$ cat src/rtl/serial_add_sub.sv
// serial_add_sub: bit-serial two's-complement adder/subtractor.
// Operands are loaded into shift registers. One full-adder cell then handles
// one bit pair per cycle, LSB first. The registered carry links one bit to
// the next. The finished result and flags are presented with a one-cycle
// done pulse.
module serial_add_sub #(
  parameter int WIDTH = 8
) (
  input  logic             clk,
  input  logic             rst,
  input  logic             start,
  input  logic             sub,
  input  logic [WIDTH-1:0] op_a,
  input  logic [WIDTH-1:0] op_b,
  output logic             busy,
  output logic             done,
  output logic [WIDTH-1:0] result,
  output logic             carry_out,
  output logic             overflow
);

  localparam int CW = (WIDTH > 2) ? $clog2(WIDTH) : 1;
  localparam logic [CW-1:0] LAST = CW'(WIDTH - 1);

  localparam logic [1:0] IDLE = 2'd0;
  localparam logic [1:0] RUN  = 2'd1;
  localparam logic [1:0] DONE = 2'd2;

  logic [1:0]       state_reg;
  logic [1:0]       state_next;
  logic [WIDTH-1:0] a_sr;
  logic [WIDTH-1:0] b_sr;
  logic [WIDTH-1:0] res_sr;
  logic             carry_reg;
  logic [CW-1:0]    cnt_reg;
  logic             carry_out_reg;
  logic             overflow_reg;

  logic accept;
  logic last_bit;
  logic fa_sum;
  logic fa_carry;

  // A new operation is only taken when no operation is in flight.
  assign accept   = start && ((state_reg == IDLE) || (state_reg == DONE));
  assign last_bit = (cnt_reg == LAST);

  // Single full-adder cell: one bit of A and B plus the carry from the previous bit.
  assign fa_sum   = a_sr[0] ^ b_sr[0] ^ carry_reg;
  assign fa_carry = (a_sr[0] & b_sr[0]) | (a_sr[0] & carry_reg) | (b_sr[0] & carry_reg);

  // Next-state logic: DONE lasts one cycle and can chain straight into RUN.
  always_comb begin
    state_next = state_reg;
    case (state_reg)
      IDLE:    if (start) state_next = RUN;
      RUN:     if (last_bit) state_next = DONE;
      DONE:    state_next = start ? RUN : IDLE;
      default: state_next = IDLE;
    endcase
  end

  // State register.
  always_ff @(posedge clk or posedge rst) begin
    if (rst) state_reg <= IDLE;
    else     state_reg <= state_next;
  end

  // Operand shift registers, carry flop and bit counter.
  // Subtraction is done as A + ~B + 1: B is inverted on load and the carry is seeded with 1.
  always_ff @(posedge clk or posedge rst) begin
    if (rst) begin
      a_sr      <= '0;
      b_sr      <= '0;
      carry_reg <= 1'b0;
      cnt_reg   <= '0;
    end else if (accept) begin
      a_sr      <= op_a;
      b_sr      <= sub ? ~op_b : op_b;
      carry_reg <= sub;
      cnt_reg   <= '0;
    end else if (state_reg == RUN) begin
      a_sr      <= {1'b0, a_sr[WIDTH-1:1]};
      b_sr      <= {1'b0, b_sr[WIDTH-1:1]};
      carry_reg <= fa_carry;
      cnt_reg   <= cnt_reg + 1'b1;
    end
  end

  // Result assembly: each sum bit enters at the top, so after WIDTH shifts the LSB sits at bit 0.
  always_ff @(posedge clk or posedge rst) begin
    if (rst)                     res_sr <= '0;
    else if (state_reg == RUN)   res_sr <= {fa_sum, res_sr[WIDTH-1:1]};
  end

  // Flags are captured on the MSB cycle. At that point the carry flop holds the carry into the MSB.
  always_ff @(posedge clk or posedge rst) begin
    if (rst) begin
      carry_out_reg <= 1'b0;
      overflow_reg  <= 1'b0;
    end else if ((state_reg == RUN) && last_bit) begin
      carry_out_reg <= fa_carry;
      overflow_reg  <= fa_carry ^ carry_reg;
    end
  end

  assign busy      = (state_reg == RUN);
  assign done      = (state_reg == DONE);
  assign result    = res_sr;
  assign carry_out = carry_out_reg;
  assign overflow  = overflow_reg;

endmodule
$ cat config.mk
export PLATFORM = ihp-sg13g2
export DESIGN_NAME = serial_add_sub
export DESIGN_NICKNAME = d
export VERILOG_FILES = /design/src/rtl/serial_add_sub.sv
export SDC_FILE = /design/constraint.sdc
export NUM_CORES = 1
export LEC_CHECK = 0
export ABC_AREA = 1
export ABC_CLOCK_PERIOD_IN_PS = 1500
export BUFFER_PORTS_ARGS = -buffer_cell sg13g2_buf_2
export CORE_UTILIZATION = 50
export CTS_BUF_LIST = sg13g2_buf_2
export CTS_CLUSTER_DIAMETER = 50
export CTS_CLUSTER_SIZE = 5
export DETAILED_ROUTE_END_ITERATION = 8
export PLACE_DENSITY_LB_ADDON = 0.25
export SYNTH_ARGS = -nofsm -noshare
export SYNTH_HDL_FRONTEND = slang
export SYNTH_SLANG_ARGS = --single-unit
$ cat constraint.sdc
create_clock -name clk -period 1.5 [get_ports clk]
set_clock_uncertainty 0.15 [all_clocks]
set_input_delay 0.375 -clock clk [delete_from_list [all_inputs] [get_ports clk]]
set_output_delay 0.375 -clock clk [all_outputs]
set_load 0.03 [all_outputs]
**Word level (Yosys, flattened, before mapping)**

Cells that the tools add are included.

- Bits in registers: 32
- Bits of input ports: 20
- Output and inout port bits: 12
- Word-level logic and storage cells: 42

- Add/sub/neg operators: 1
- Eq/ne operators: 5
- Multiplexer cells: 13
- Bitwise operators: 9
- Reduce and logical (&&, ||, !) cells: 6

Operators with widths:

| kind | count |
|---|---|
| $mux W8 | 5 |
| $not A8 Y8 | 1 |
| $mux W3 | 2 |
| $pmux W2 S3 | 1 |
| $mux W2 | 2 |
| $add A3 B1 Y3 const B | 1 |
| $and A1 B1 Y1 | 3 |
| $eq A3 B3 Y1 const B | 1 |
| $mux W1 | 3 |
| $xor A1 B1 Y1 | 3 |
| $eq A2 B1 Y1 const B | 1 |
| $eq A2 B2 Y1 const B | 1 |
| $logic_and A1 B1 Y1 | 2 |
| $logic_not A2 Y1 | 1 |
| $ne A2 B1 Y1 const B | 1 |
| $ne A2 B2 Y1 const B | 1 |
| $or A1 B1 Y1 | 2 |
| $reduce_and A2 Y1 | 1 |
| $reduce_bool A2 Y1 | 1 |
| $logic_or A1 B1 Y1 | 1 |

**Logic depth before layout (Yosys ltp)**

Gate-level depths: netlist of the first run.

- Depth after elaboration: 5
- Mapped depth: 7
- Mapped depth without buffers: 7

**Worst setup path before layout of the first run**

No wires, ideal clock.

- Path type: input to register
- Start: input start
- End: register b_sr[0]
- Setup time: 0.119 ns
- Arrival time: 0.739 ns
- Data required time: 1.231 ns
- Setup slack: 0.492 ns
- Cell stages on the path: 6
- Path buffers: 1
- Cell sequence: nand2_2 inv_2 buf_8 nand2_1 nand2b_1 nand2_1

- Longest elaborated chain between the ends: 2
- Elaborated cells between the ends (all ways): 3
- Those cells by class: 1 x mux; 2 x reduce/logical

RTL lines:

| element | RTL line | source |
|---|---|---|
| start, declared | 11 | `input logic start,` |
| $logic_and A1 B1 Y1 (*) | 45 | `assign accept = start && ((state_reg == IDLE) \|\| (state_reg == DONE));` |
| $mux W8 / $reduce_bool A2 Y1 (equally long branches) | n/a |  |
| end signal, assigned | 79 | `b_sr <= sub ? ~op_b : op_b;` |
| end signal, assigned | 84 | `b_sr <= {1'b0, b_sr[WIDTH-1:1]};` |
| end, declared | 32 | `logic [WIDTH-1:0] b_sr;` |

Mark *: on every way between the ends. The rest lies on a longest branch, timed or not.
A chain may end at the register's enable or synchronous reset.

**Final worst setup path of the first run**

- Start: register state_reg[0]
- End: output busy

- Longest elaborated chain between the ends: 1

RTL lines:

| element | RTL line | source |
|---|---|---|
| start, declared | 29 | `logic [1:0] state_reg;` |
| start signal, assigned | 66 | `else state_reg <= state_next;` |
| $eq A2 B1 Y1 | 107 | `assign busy = (state_reg == RUN);` |
| end, declared | 15 | `output logic busy,` |

No other way between the ends.

==> out/metrics.yaml, run 1 <==
status: "completed"
postPlaceCellArea_um2: 3130
grt_pass1_vias: 1342
synthSimpleGateAreaFrac: 0.250
hold_violations: 0
cp-startpoint: "state_reg[0]$_DFFE_PP0P_"
viasPerCell: 5.56
clk_pin_slew_ns: 0.05
vdd_drop_max_mv: 4.64
grt_pass1_wl_um: 7780
path_buf_inv: 2
crit_fanout: 8
synth_cell_types: 21
crit-reg2reg-launch: "state_reg[0]$_DFFE_PP0P_"
wl_per_cell_um: 21.6
grtUsageTotal: 0.0603
clock_path_buffers: 2
die_area_um2: 12100
ctsResizeCount: 0
cts_tree: "done"
wl_metal3_um: 2100
cp_top_family: "buffers and inverters"
relSlewSlack: 0.907
overflow: 0
crit_slowest_cell: "dfrbpq_1"
start_kind: "flip-flop"
grt_setup_unrepaired: "no"
cts_setup_buffers: 0
cts_hold_buf: 0
finalWorstSetupSlack_ns: 0.166
die_w_um: 110
hold_start: "b_sr[1]$_DFFE_PP0P_"
syn_inst: 171
fin_crit_sh: 0.889
power.leakage_uw: 0.152
initial_utilization: 0.525
synth_mux_area_frac: 0.0321
min_path_type: "reg -> reg"
crit_path_cell_trace: "inv_2 > nor2_2 > buf_2"
ys_seq_area_frac: 0.555
final_nets: 243
vias: 1229
path_class: "reg -> out"
synth_xor_area_frac: 0.0360
ant_nets: 0
synthesis.nets: 191
io_buffers: 31
dp_slack_ns: 0.265
area_growth_pct: 13.8
crit_required_ns: 0.97
drv_fanout: 0
maxUsedRoutingLayer: "Metal4"
setup_tns_ns: 0
final_common_cell: "buf_2"
synth-seq-cells: 32
max_clock_freq_mhz: 750
netlist_area_um2: 2820
rows: 19
worst_pin_slew_ns: 0.233
cp_slowest_stage_delay_ns: 0.20
diodes: 0
drive_gt1_frac: 0.222
htreeDepth: 3
io_pins: 32
drv_slew: 0
taps: 0
root_buffer: "buf_2"
instances_no_fill: 221
synth_comb_area_leader: "simple AND/OR/NAND/NOR gates"
place_inst: 212
numCtsBuffers: 9
grt_max_degree: 9
period_minus_slack_ns: 1.33
wl_metal2_um: 2640
fin_area_um2: 3210
hpwl_um: 3730
drc: 0
finalPower_uw: 3300
core_area_um2: 5380
final_cell_mix: "buf_2, nand2_1, dfrbpq_1"
synth_compound_area_frac: 0.0688
avgSynthCellArea_um2: 16.5
powerDensity_nw_per_um2: 1030
yosys_warnings: 1
cts.sinks: 32
cp-end-kind: "primary output"
antenna_found_initial: 0
wl_metal4_um: 38
cap_viol_max_count: 0
finalSetupViolations: 0
cp.arrival_ns: 0.81
drt_iter0_drc: 69
gp_congestion: 0.488
dr.pass1.iters: 4
routed_wl_um: 4780
die_h_um: 110
clkLatencyLatePin_ns: 0.24
area by class of cell:
class	count	area (um2)
clock buffers	9	81.6
flip-flops and latches	32	1570
repair buffers	48	405
multi-input cells	121	1090
fillers	291	2170
inverters	11	65.3
stage by stage:
stage,util,hold WS (ns)
floorplan,-,0.118
global route,0.597,0.135
global placement,0.582,0.132
finish,0.597,0.150
CTS,0.597,0.154
detailed placement,0.582,0.140
per-layer routing:
layer	global-route usage	up-vias
Metal5	0	-
Metal4	0.00198	0
Metal3	0.0934	12
Metal2	0.154	543
Metal1	-	674
final timing paths:
path                                           to  slack (ns)  depth (start not counted)
min in group asynchronous  cnt_reg[2]$_DFFE_PP0P_        0.41                          3
max                                          busy        0.17                          3
min                           b_sr[1]$_DFFE_PP0P_        0.15                          2
max in group asynchronous     a_sr[1]$_DFFE_PP0P_        0.67                          3
min reg2reg                   b_sr[1]$_DFFE_PP0P_        0.15                          2
max reg2reg                   b_sr[1]$_DFFE_PP0P_        0.24                          7
where the power goes:
group          total [uW]  switching (uW)  internal (uW)
Sequential           1900             159           1740
Combinational        1110             650            457
Clock                 299             181            117
Total                3300             990           2310
tightest hold or removal path, delay by kind of cell, from the launching register on:
| kind | cells | cell delay, ns |
|---|---|---|
| flip-flops | 1 | 0.19 |
| AND/OR/NAND/NOR | 2 | 0.08 |
synthesized netlist by cell type, drive strengths merged:
| library cell | number | area (um2) |
|---|---|---|
| nand2 | 36 | 269 |
| dfrbpq | 32 | 1570 |
| nor2 | 29 | 221 |
| a21oi | 14 | 127 |
| inv | 11 | 65.3 |
| nor3 | 9 | 88.9 |
| buf | 7 | 98.0 |
| nand2b | 7 | 63.5 |
| o21ai | 6 | 54.4 |
| xnor2 | 6 | 87.1 |
| mux2 | 5 | 90.7 |
| nand3 | 4 | 36.3 |
| nor2b | 3 | 27.2 |
| a21o | 1 | 12.7 |
| xor2 | 1 | 14.5 |
cells by family (layout without fill, tap and decap cells):
| logic type | Yosys count | in the layout |
|---|---|---|
| DFF | 32 | 32 |
| AOI/OAI and AO/OA | 21 | 21 |
| buffers and inverters | 18 | 68 |
| and+or+nand+nor | 88 | 88 |
| muxes | 5 | 5 |
| xor gates and xnor gates | 7 | 7 |
Note: power is estimated with default switching activity, not from simulation.
==> run 2: changes to the inputs <==
--- a/config.mk
+++ b/config.mk
@@ -7,12 +7,12 @@
 export LEC_CHECK = 0
 export ABC_AREA = 1
 export ABC_CLOCK_PERIOD_IN_PS = 1500
-export BUFFER_PORTS_ARGS = -buffer_cell sg13g2_buf_2
 export CORE_UTILIZATION = 50
 export CTS_BUF_LIST = sg13g2_buf_2
 export CTS_CLUSTER_DIAMETER = 50
 export CTS_CLUSTER_SIZE = 5
 export DETAILED_ROUTE_END_ITERATION = 8
+export DONT_BUFFER_PORTS = 1
 export PLACE_DENSITY_LB_ADDON = 0.25
 export SYNTH_ARGS = -nofsm -noshare
 export SYNTH_HDL_FRONTEND = slang
==> run 2 against run 1 <==
Against the previous run:
- worst hold slack got worse by 0.035 ns
- non-clock buffer count decreased by 34
- clock power about the same
- critical path depth unchanged
- register-to-register slack improved by 0.13 ns
- final cell count decreased by 15%
- routed wire length decreased by 8.1%
- critical path type unchanged
- largest cell class unchanged
- largest power group unchanged
==> out/metrics.yaml, run 2 (synthesis gave the netlist of run 1 again) <==
status: "completed"
dr.pass1.iters: 4  # unchanged
dp_slack_ns: 0.364  # +0.0988 ns
root_buffer: "buf_2"
setup_tns_ns: 0  # unchanged
die_w_um: 110  # unchanged
worst_pin_slew_ns: 0.307  # +0.0739 ns
start_kind: "flip-flop"
power.leakage_uw: 0.164  # +7.9%
vdd_drop_max_mv: 4.60  # -0.75%
core_area_um2: 5380  # unchanged
wl_per_cell_um: 23.5  # +8.6%
cp-end-kind: "primary output"
hpwl_um: 3370  # -9.6%
hold_violations: 0  # unchanged
clock_path_buffers: 2  # unchanged
crit_fanout: 6  # -2
ctsResizeCount: 0  # unchanged
die_area_um2: 12100  # unchanged
die_h_um: 110  # unchanged
drt_iter0_drc: 70  # +1.4%
drv_fanout: 0  # unchanged
final_common_cell: "nand2_1"
clk_pin_slew_ns: 0.06  # about the same
path_class: "reg -> out"
max_clock_freq_mhz: 715  # -4.6%
final_nets: 209  # -14%
cp.arrival_ns: 0.87  # +0.06 ns
powerDensity_nw_per_um2: 1090  # +5.9%
final_cell_mix: "nand2_1, dfrbpq_1, nor2_1"
drive_gt1_frac: 0.107  # -0.115
fin_crit_sh: 0.932  # +0.0427
taps: 0  # unchanged
path_buf_inv: 2  # unchanged
cts_setup_buffers: 0  # unchanged
drc: 0  # unchanged
vias: 1129  # -8.1%
cp_top_family: "buffers and inverters"
drv_slew: 0  # unchanged
min_path_type: "in -> reg"
ant_nets: 0  # unchanged
finalSetupViolations: 0  # unchanged
relSlewSlack: 0.877  # -0.0295
crit_required_ns: 0.97  # about the same
area_growth_pct: 3.15
finalWorstSetupSlack_ns: 0.102  # -0.0640 ns
cts_tree: "done"
clkLatencyLatePin_ns: 0.24  # about the same
cap_viol_max_count: 0  # unchanged
fill_cells: 318  # +9.3%
grt_max_degree: 11  # +2
grt_setup_unrepaired: "no"
cts.sinks: 32  # unchanged
fin_util: 0.541  # -0.0557
antenna_found_initial: 0  # unchanged
htreeDepth: 3  # unchanged
cp_slowest_stage_delay_ns: 0.27  # +0.07 ns
initial_utilization: 0.525  # unchanged
io_buffers: 0  # -100%
overflow: 0  # unchanged
viasPerCell: 6.04  # +8.6%
diodes: 0  # unchanged
grtUsageTotal: 0.0551  # -0.00526
cts_hold_buf: 0  # unchanged
grt_pass1_vias: 1158  # -14%
crit_slowest_cell: "buf_1"
io_pins: 32  # unchanged
rows: 19  # unchanged
gp_congestion: 0.480  # -1.5%
grt_pass1_wl_um: 7240  # -6.9%
numCtsBuffers: 9  # unchanged
crit_path_cell_trace: "inv_2 > nor2_2 > buf_1"
routed_wl_um: 4400  # -8.1%
period_minus_slack_ns: 1.40  # +0.0640 ns
## run 2: cell types whose count changed in the layout (fill, tap and decap cells not counted)
cell	before	now
buf_1	17	12
buf_2	40	11
## run 2: layout make-up
cell class | count | area, um2 | area share
sequential | 32 | 1570 | 0.538
multi-input combinational | 121 | 1090 | 0.375
timing repair buffer | 14 | 105 | 0.0361
clock buffer | 9 | 81.6 | 0.0280
inverter | 11 | 65.3 | 0.0224
## run 2: report_power, final
group	switching, uW	internal (uW)	total, uW
sequential	302	1740	2040
combinational	466	366	832
clock	180	117	298
## run 2: final timing paths
path                                          startpoint                      to  slack [ns]  cells after the start
worst min register to register       b_sr[1]$_DFFE_PP0P_     b_sr[1]$_DFFE_PP0P_        0.15                      2
worst min-delay path                             op_a[2]     a_sr[2]$_DFFE_PP0P_        0.12                      2
max in group asynchronous                            rst   result[5]$_DFFE_PP0P_        0.62                      3
min in group asynchronous                            rst  cnt_reg[0]$_DFFE_PP0P_        0.25                      1
worst max-delay path            state_reg[0]$_DFFE_PP0P_                    busy        0.10                      3
worst max register to register  state_reg[0]$_DFFE_PP0P_     a_sr[6]$_DFFE_PP0P_        0.37                      7
## run 2: metal layers
metal	part of all wire	vias up	global-route usage	wire length (um)
Metal1	-	604	-	-
Metal2	0.52	513	0.143	2310
Metal3	0.46	12	0.0846	2030
Metal5	0	-	0	0
Metal4	0.014	0	0	61
## run 2: stage by stage
stage          total power (uW)  instances  hold WS, ns  instance area (um2)
6_report                   3170        187        0.116                 2910
5_1_grt                    3380        187       0.0827                 2910
4_1_cts                    3190        187        0.103                 2910
3_5_place_dp               2890        178        0.137                 2830
3_3_place_gp               2860        178        0.131                 2830
2_1_floorplan              2740        171        0.118                 2820
==> run 3: changes to the inputs <==
--- a/config.mk
+++ b/config.mk
@@ -7,6 +7,7 @@
 export LEC_CHECK = 0
 export ABC_AREA = 1
 export ABC_CLOCK_PERIOD_IN_PS = 1500
+export CORE_ASPECT_RATIO = 1.1
 export CORE_UTILIZATION = 50
 export CTS_BUF_LIST = sg13g2_buf_2
 export CTS_CLUSTER_DIAMETER = 50
==> run 3 against run 2 <==
Against the previous run:
- combinational power is 0.6% higher
- routed wire length decreased by 4.3%
- count of clock-buffer cells in the layout unchanged
- sequential power about the same
- non-clock buffer count is 2 lower
- highest routed layer unchanged
- final cell count shrank 1.1%
- largest cell class unchanged
- global-route usage decreased by 0.13 points
- critical path depth did not move
- die area is essentially flat
- critical endpoint unchanged
- sequential share of layout area is 0.30 points higher
==> out/metrics.yaml, run 3 (synthesis gave the netlist of run 1 again) <==
status: "completed"
cap_viol_max_count: 0  # unchanged
cts.sinks: 32  # unchanged
wl_per_cell_um: 22.7  # -3.3%
combPwrFrac: 0.265  # +0.003
ctsResizeCount: 0  # unchanged
cp-end-kind: "primary output"
overflow: 0  # unchanged
routed_wl_um: 4210  # -4.3%
cp-startpoint: "state_reg[0]$_DFFE_PP0P_"
worst_pin_slew_ns: 0.300  # -0.00682 ns
grt_setup_unrepaired: "no"
r2r_setup_slack_ns: 0.34  # -0.03 ns
clkLatencyLatePin_ns: 0.23  # about the same
clockPowerShare: 0.093  # about the same
crit_required_ns: 0.97  # about the same
period_minus_slack_ns: 1.33  # -0.0695 ns
dr.pass1.iters: 4  # unchanged
dp_slack_ns: 0.295  # -0.0686 ns
diodes: 0  # unchanged
power_frac_seq: 0.642  # -0.002
io_buffers: 0  # unchanged
root_buffer: "buf_2"
initial_utilization: 0.526  # +0.000709
rows: 20  # +1
holdWs_ns: 0.117  # +0.00142 ns
core_area_um2: 5370  # -0.13%
grt_pass1_wl_um: 6830  # -5.8%
final_common_cell: "nand2_1"
p_int_uw: 2220  # about the same
relSlewSlack: 0.880  # +0.00272
final_cell_mix: "nand2_1, dfrbpq_1, nor2_1"
finalPower_uw: 3160  # -0.32%
hpwl_um: 3200  # -5.1%
io_pins: 32  # unchanged
grtUsageTotal: 0.0538  # -0.00129
cp-endpoint: "busy"
final_nets: 207  # -0.96%
worstReg2RegEnd: "result[2]$_DFFE_PP0P_"
die_w_um: 107  # -3.2%
die_h_um: 114  # +3.3%
drv_fanout: 0  # unchanged
cts_setup_buffers: 0  # unchanged
gp_congestion: 0.494  # +2.9%
finalSetupViolations: 0  # unchanged
start_kind: "flip-flop"
drc: 0  # unchanged
power.leakage_uw: 0.167  # +1.7%
ant_nets: 0  # unchanged
vias: 1076  # -4.7%
die_area_um2: 12100  # about the same
clk_pin_slew_ns: 0.05  # about the same
clock_path_buffers: 2  # unchanged
drv_slew: 0  # unchanged
powerDensity_nw_per_um2: 1090  # +0.24%
numCtsBuffers: 9  # unchanged
finalWorstSetupSlack_ns: 0.172  # +0.0695 ns
viasPerCell: 5.82  # -3.7%
drt_iter0_drc: 35  # -50%
fill_cells: 300  # -5.7%
drive_gt1_frac: 0.103  # -0.00425
max_clock_freq_mhz: 753  # +5.2%
antenna_found_initial: 0  # unchanged
taps: 0  # unchanged
grt_max_degree: 11  # unchanged
cts_tree: "done"
worstRegToRegCells: 5  # -2
hold_violations: 0  # unchanged
cp.arrival_ns: 0.80  # -0.07 ns
crit-reg2reg-launch: "state_reg[0]$_DFFE_PP0P_"
path_class: "reg -> out"
min_path_type: "in -> reg"
area_growth_pct: 2.57
crit_fanout: 8  # +2
fin_crit_sh: 0.885  # -0.0464
cts_hold_buf: 0  # unchanged
setup_tns_ns: 0  # unchanged
swShare: 0.297  # -0.00220
htreeDepth: 3  # unchanged
grt_pass1_vias: 1149  # -0.78%
switchingPower_uw: 938  # -1.1%
vdd_drop_max_mv: 8.47  # +84%
[run 3: cell types whose count changed in the layout (fill, tap and decap cells not counted)]
| cell | delta |
|---|---|
| buf_1 | -1 |
| buf_2 | -1 |
[run 3: critical path, cell delays in order (launching register included)]
cell and delay (ns):
dfrbpq_1 0.20, inv_2 0.05, nor2_2 0.12, buf_2 0.20
[run 3: layout make-up]
class                      instances  area, um2  area share
sequential                        32       1570       0.541
multi-input combinational        121       1090       0.377
timing repair buffer              12       88.9      0.0307
clock buffer                       9       81.6      0.0282
inverter                          11       65.3      0.0226
[run 3: power groups by stage]
stage / logic [uW] / clock network [uW] / registers, uW
5_1_grt: 958 / 336 / 2060
6_report: 837 / 293 / 2030
4_1_cts: 842 / 305 / 2040
2_1_floorplan: 742 / 0 / 1990
3_3_place_gp: 805 / 0 / 2050
3_5_place_dp: 835 / 0 / 2060
[run 3: per-stage QoR]
step / area, um2 / util / std cells
after floorplan: 2820 / - / 171
after global placement: 2810 / 0.524 / 176
after detailed placement: 2810 / 0.524 / 176
after CTS: 2900 / 0.539 / 185
after global routing: 2900 / 0.539 / 185
final: 2900 / 0.539 / 185
[run 3: worst min path at each step]
stage	startpoint	depth (start not counted)	slack, ns	end
floorplan	a_sr[6]$_DFFE_PP0P_	2	0.12	a_sr[6]$_DFFE_PP0P_
global placement	a_sr[6]$_DFFE_PP0P_	2	0.13	a_sr[6]$_DFFE_PP0P_
detailed placement	a_sr[6]$_DFFE_PP0P_	2	0.14	a_sr[6]$_DFFE_PP0P_
CTS	op_a[0]	2	0.10	a_sr[0]$_DFFE_PP0P_
global route	op_a[1]	2	0.1	a_sr[1]$_DFFE_PP0P_
finish	op_a[0]	2	0.12	a_sr[0]$_DFFE_PP0P_
[run 3: routing by layer]
metal,global-route usage,wire (um),up-vias
Metal2,0.127,2180,475
Metal1,-,-,599
Metal4,0,4,0
Metal3,0.0917,2020,2
Metal5,0,0,-
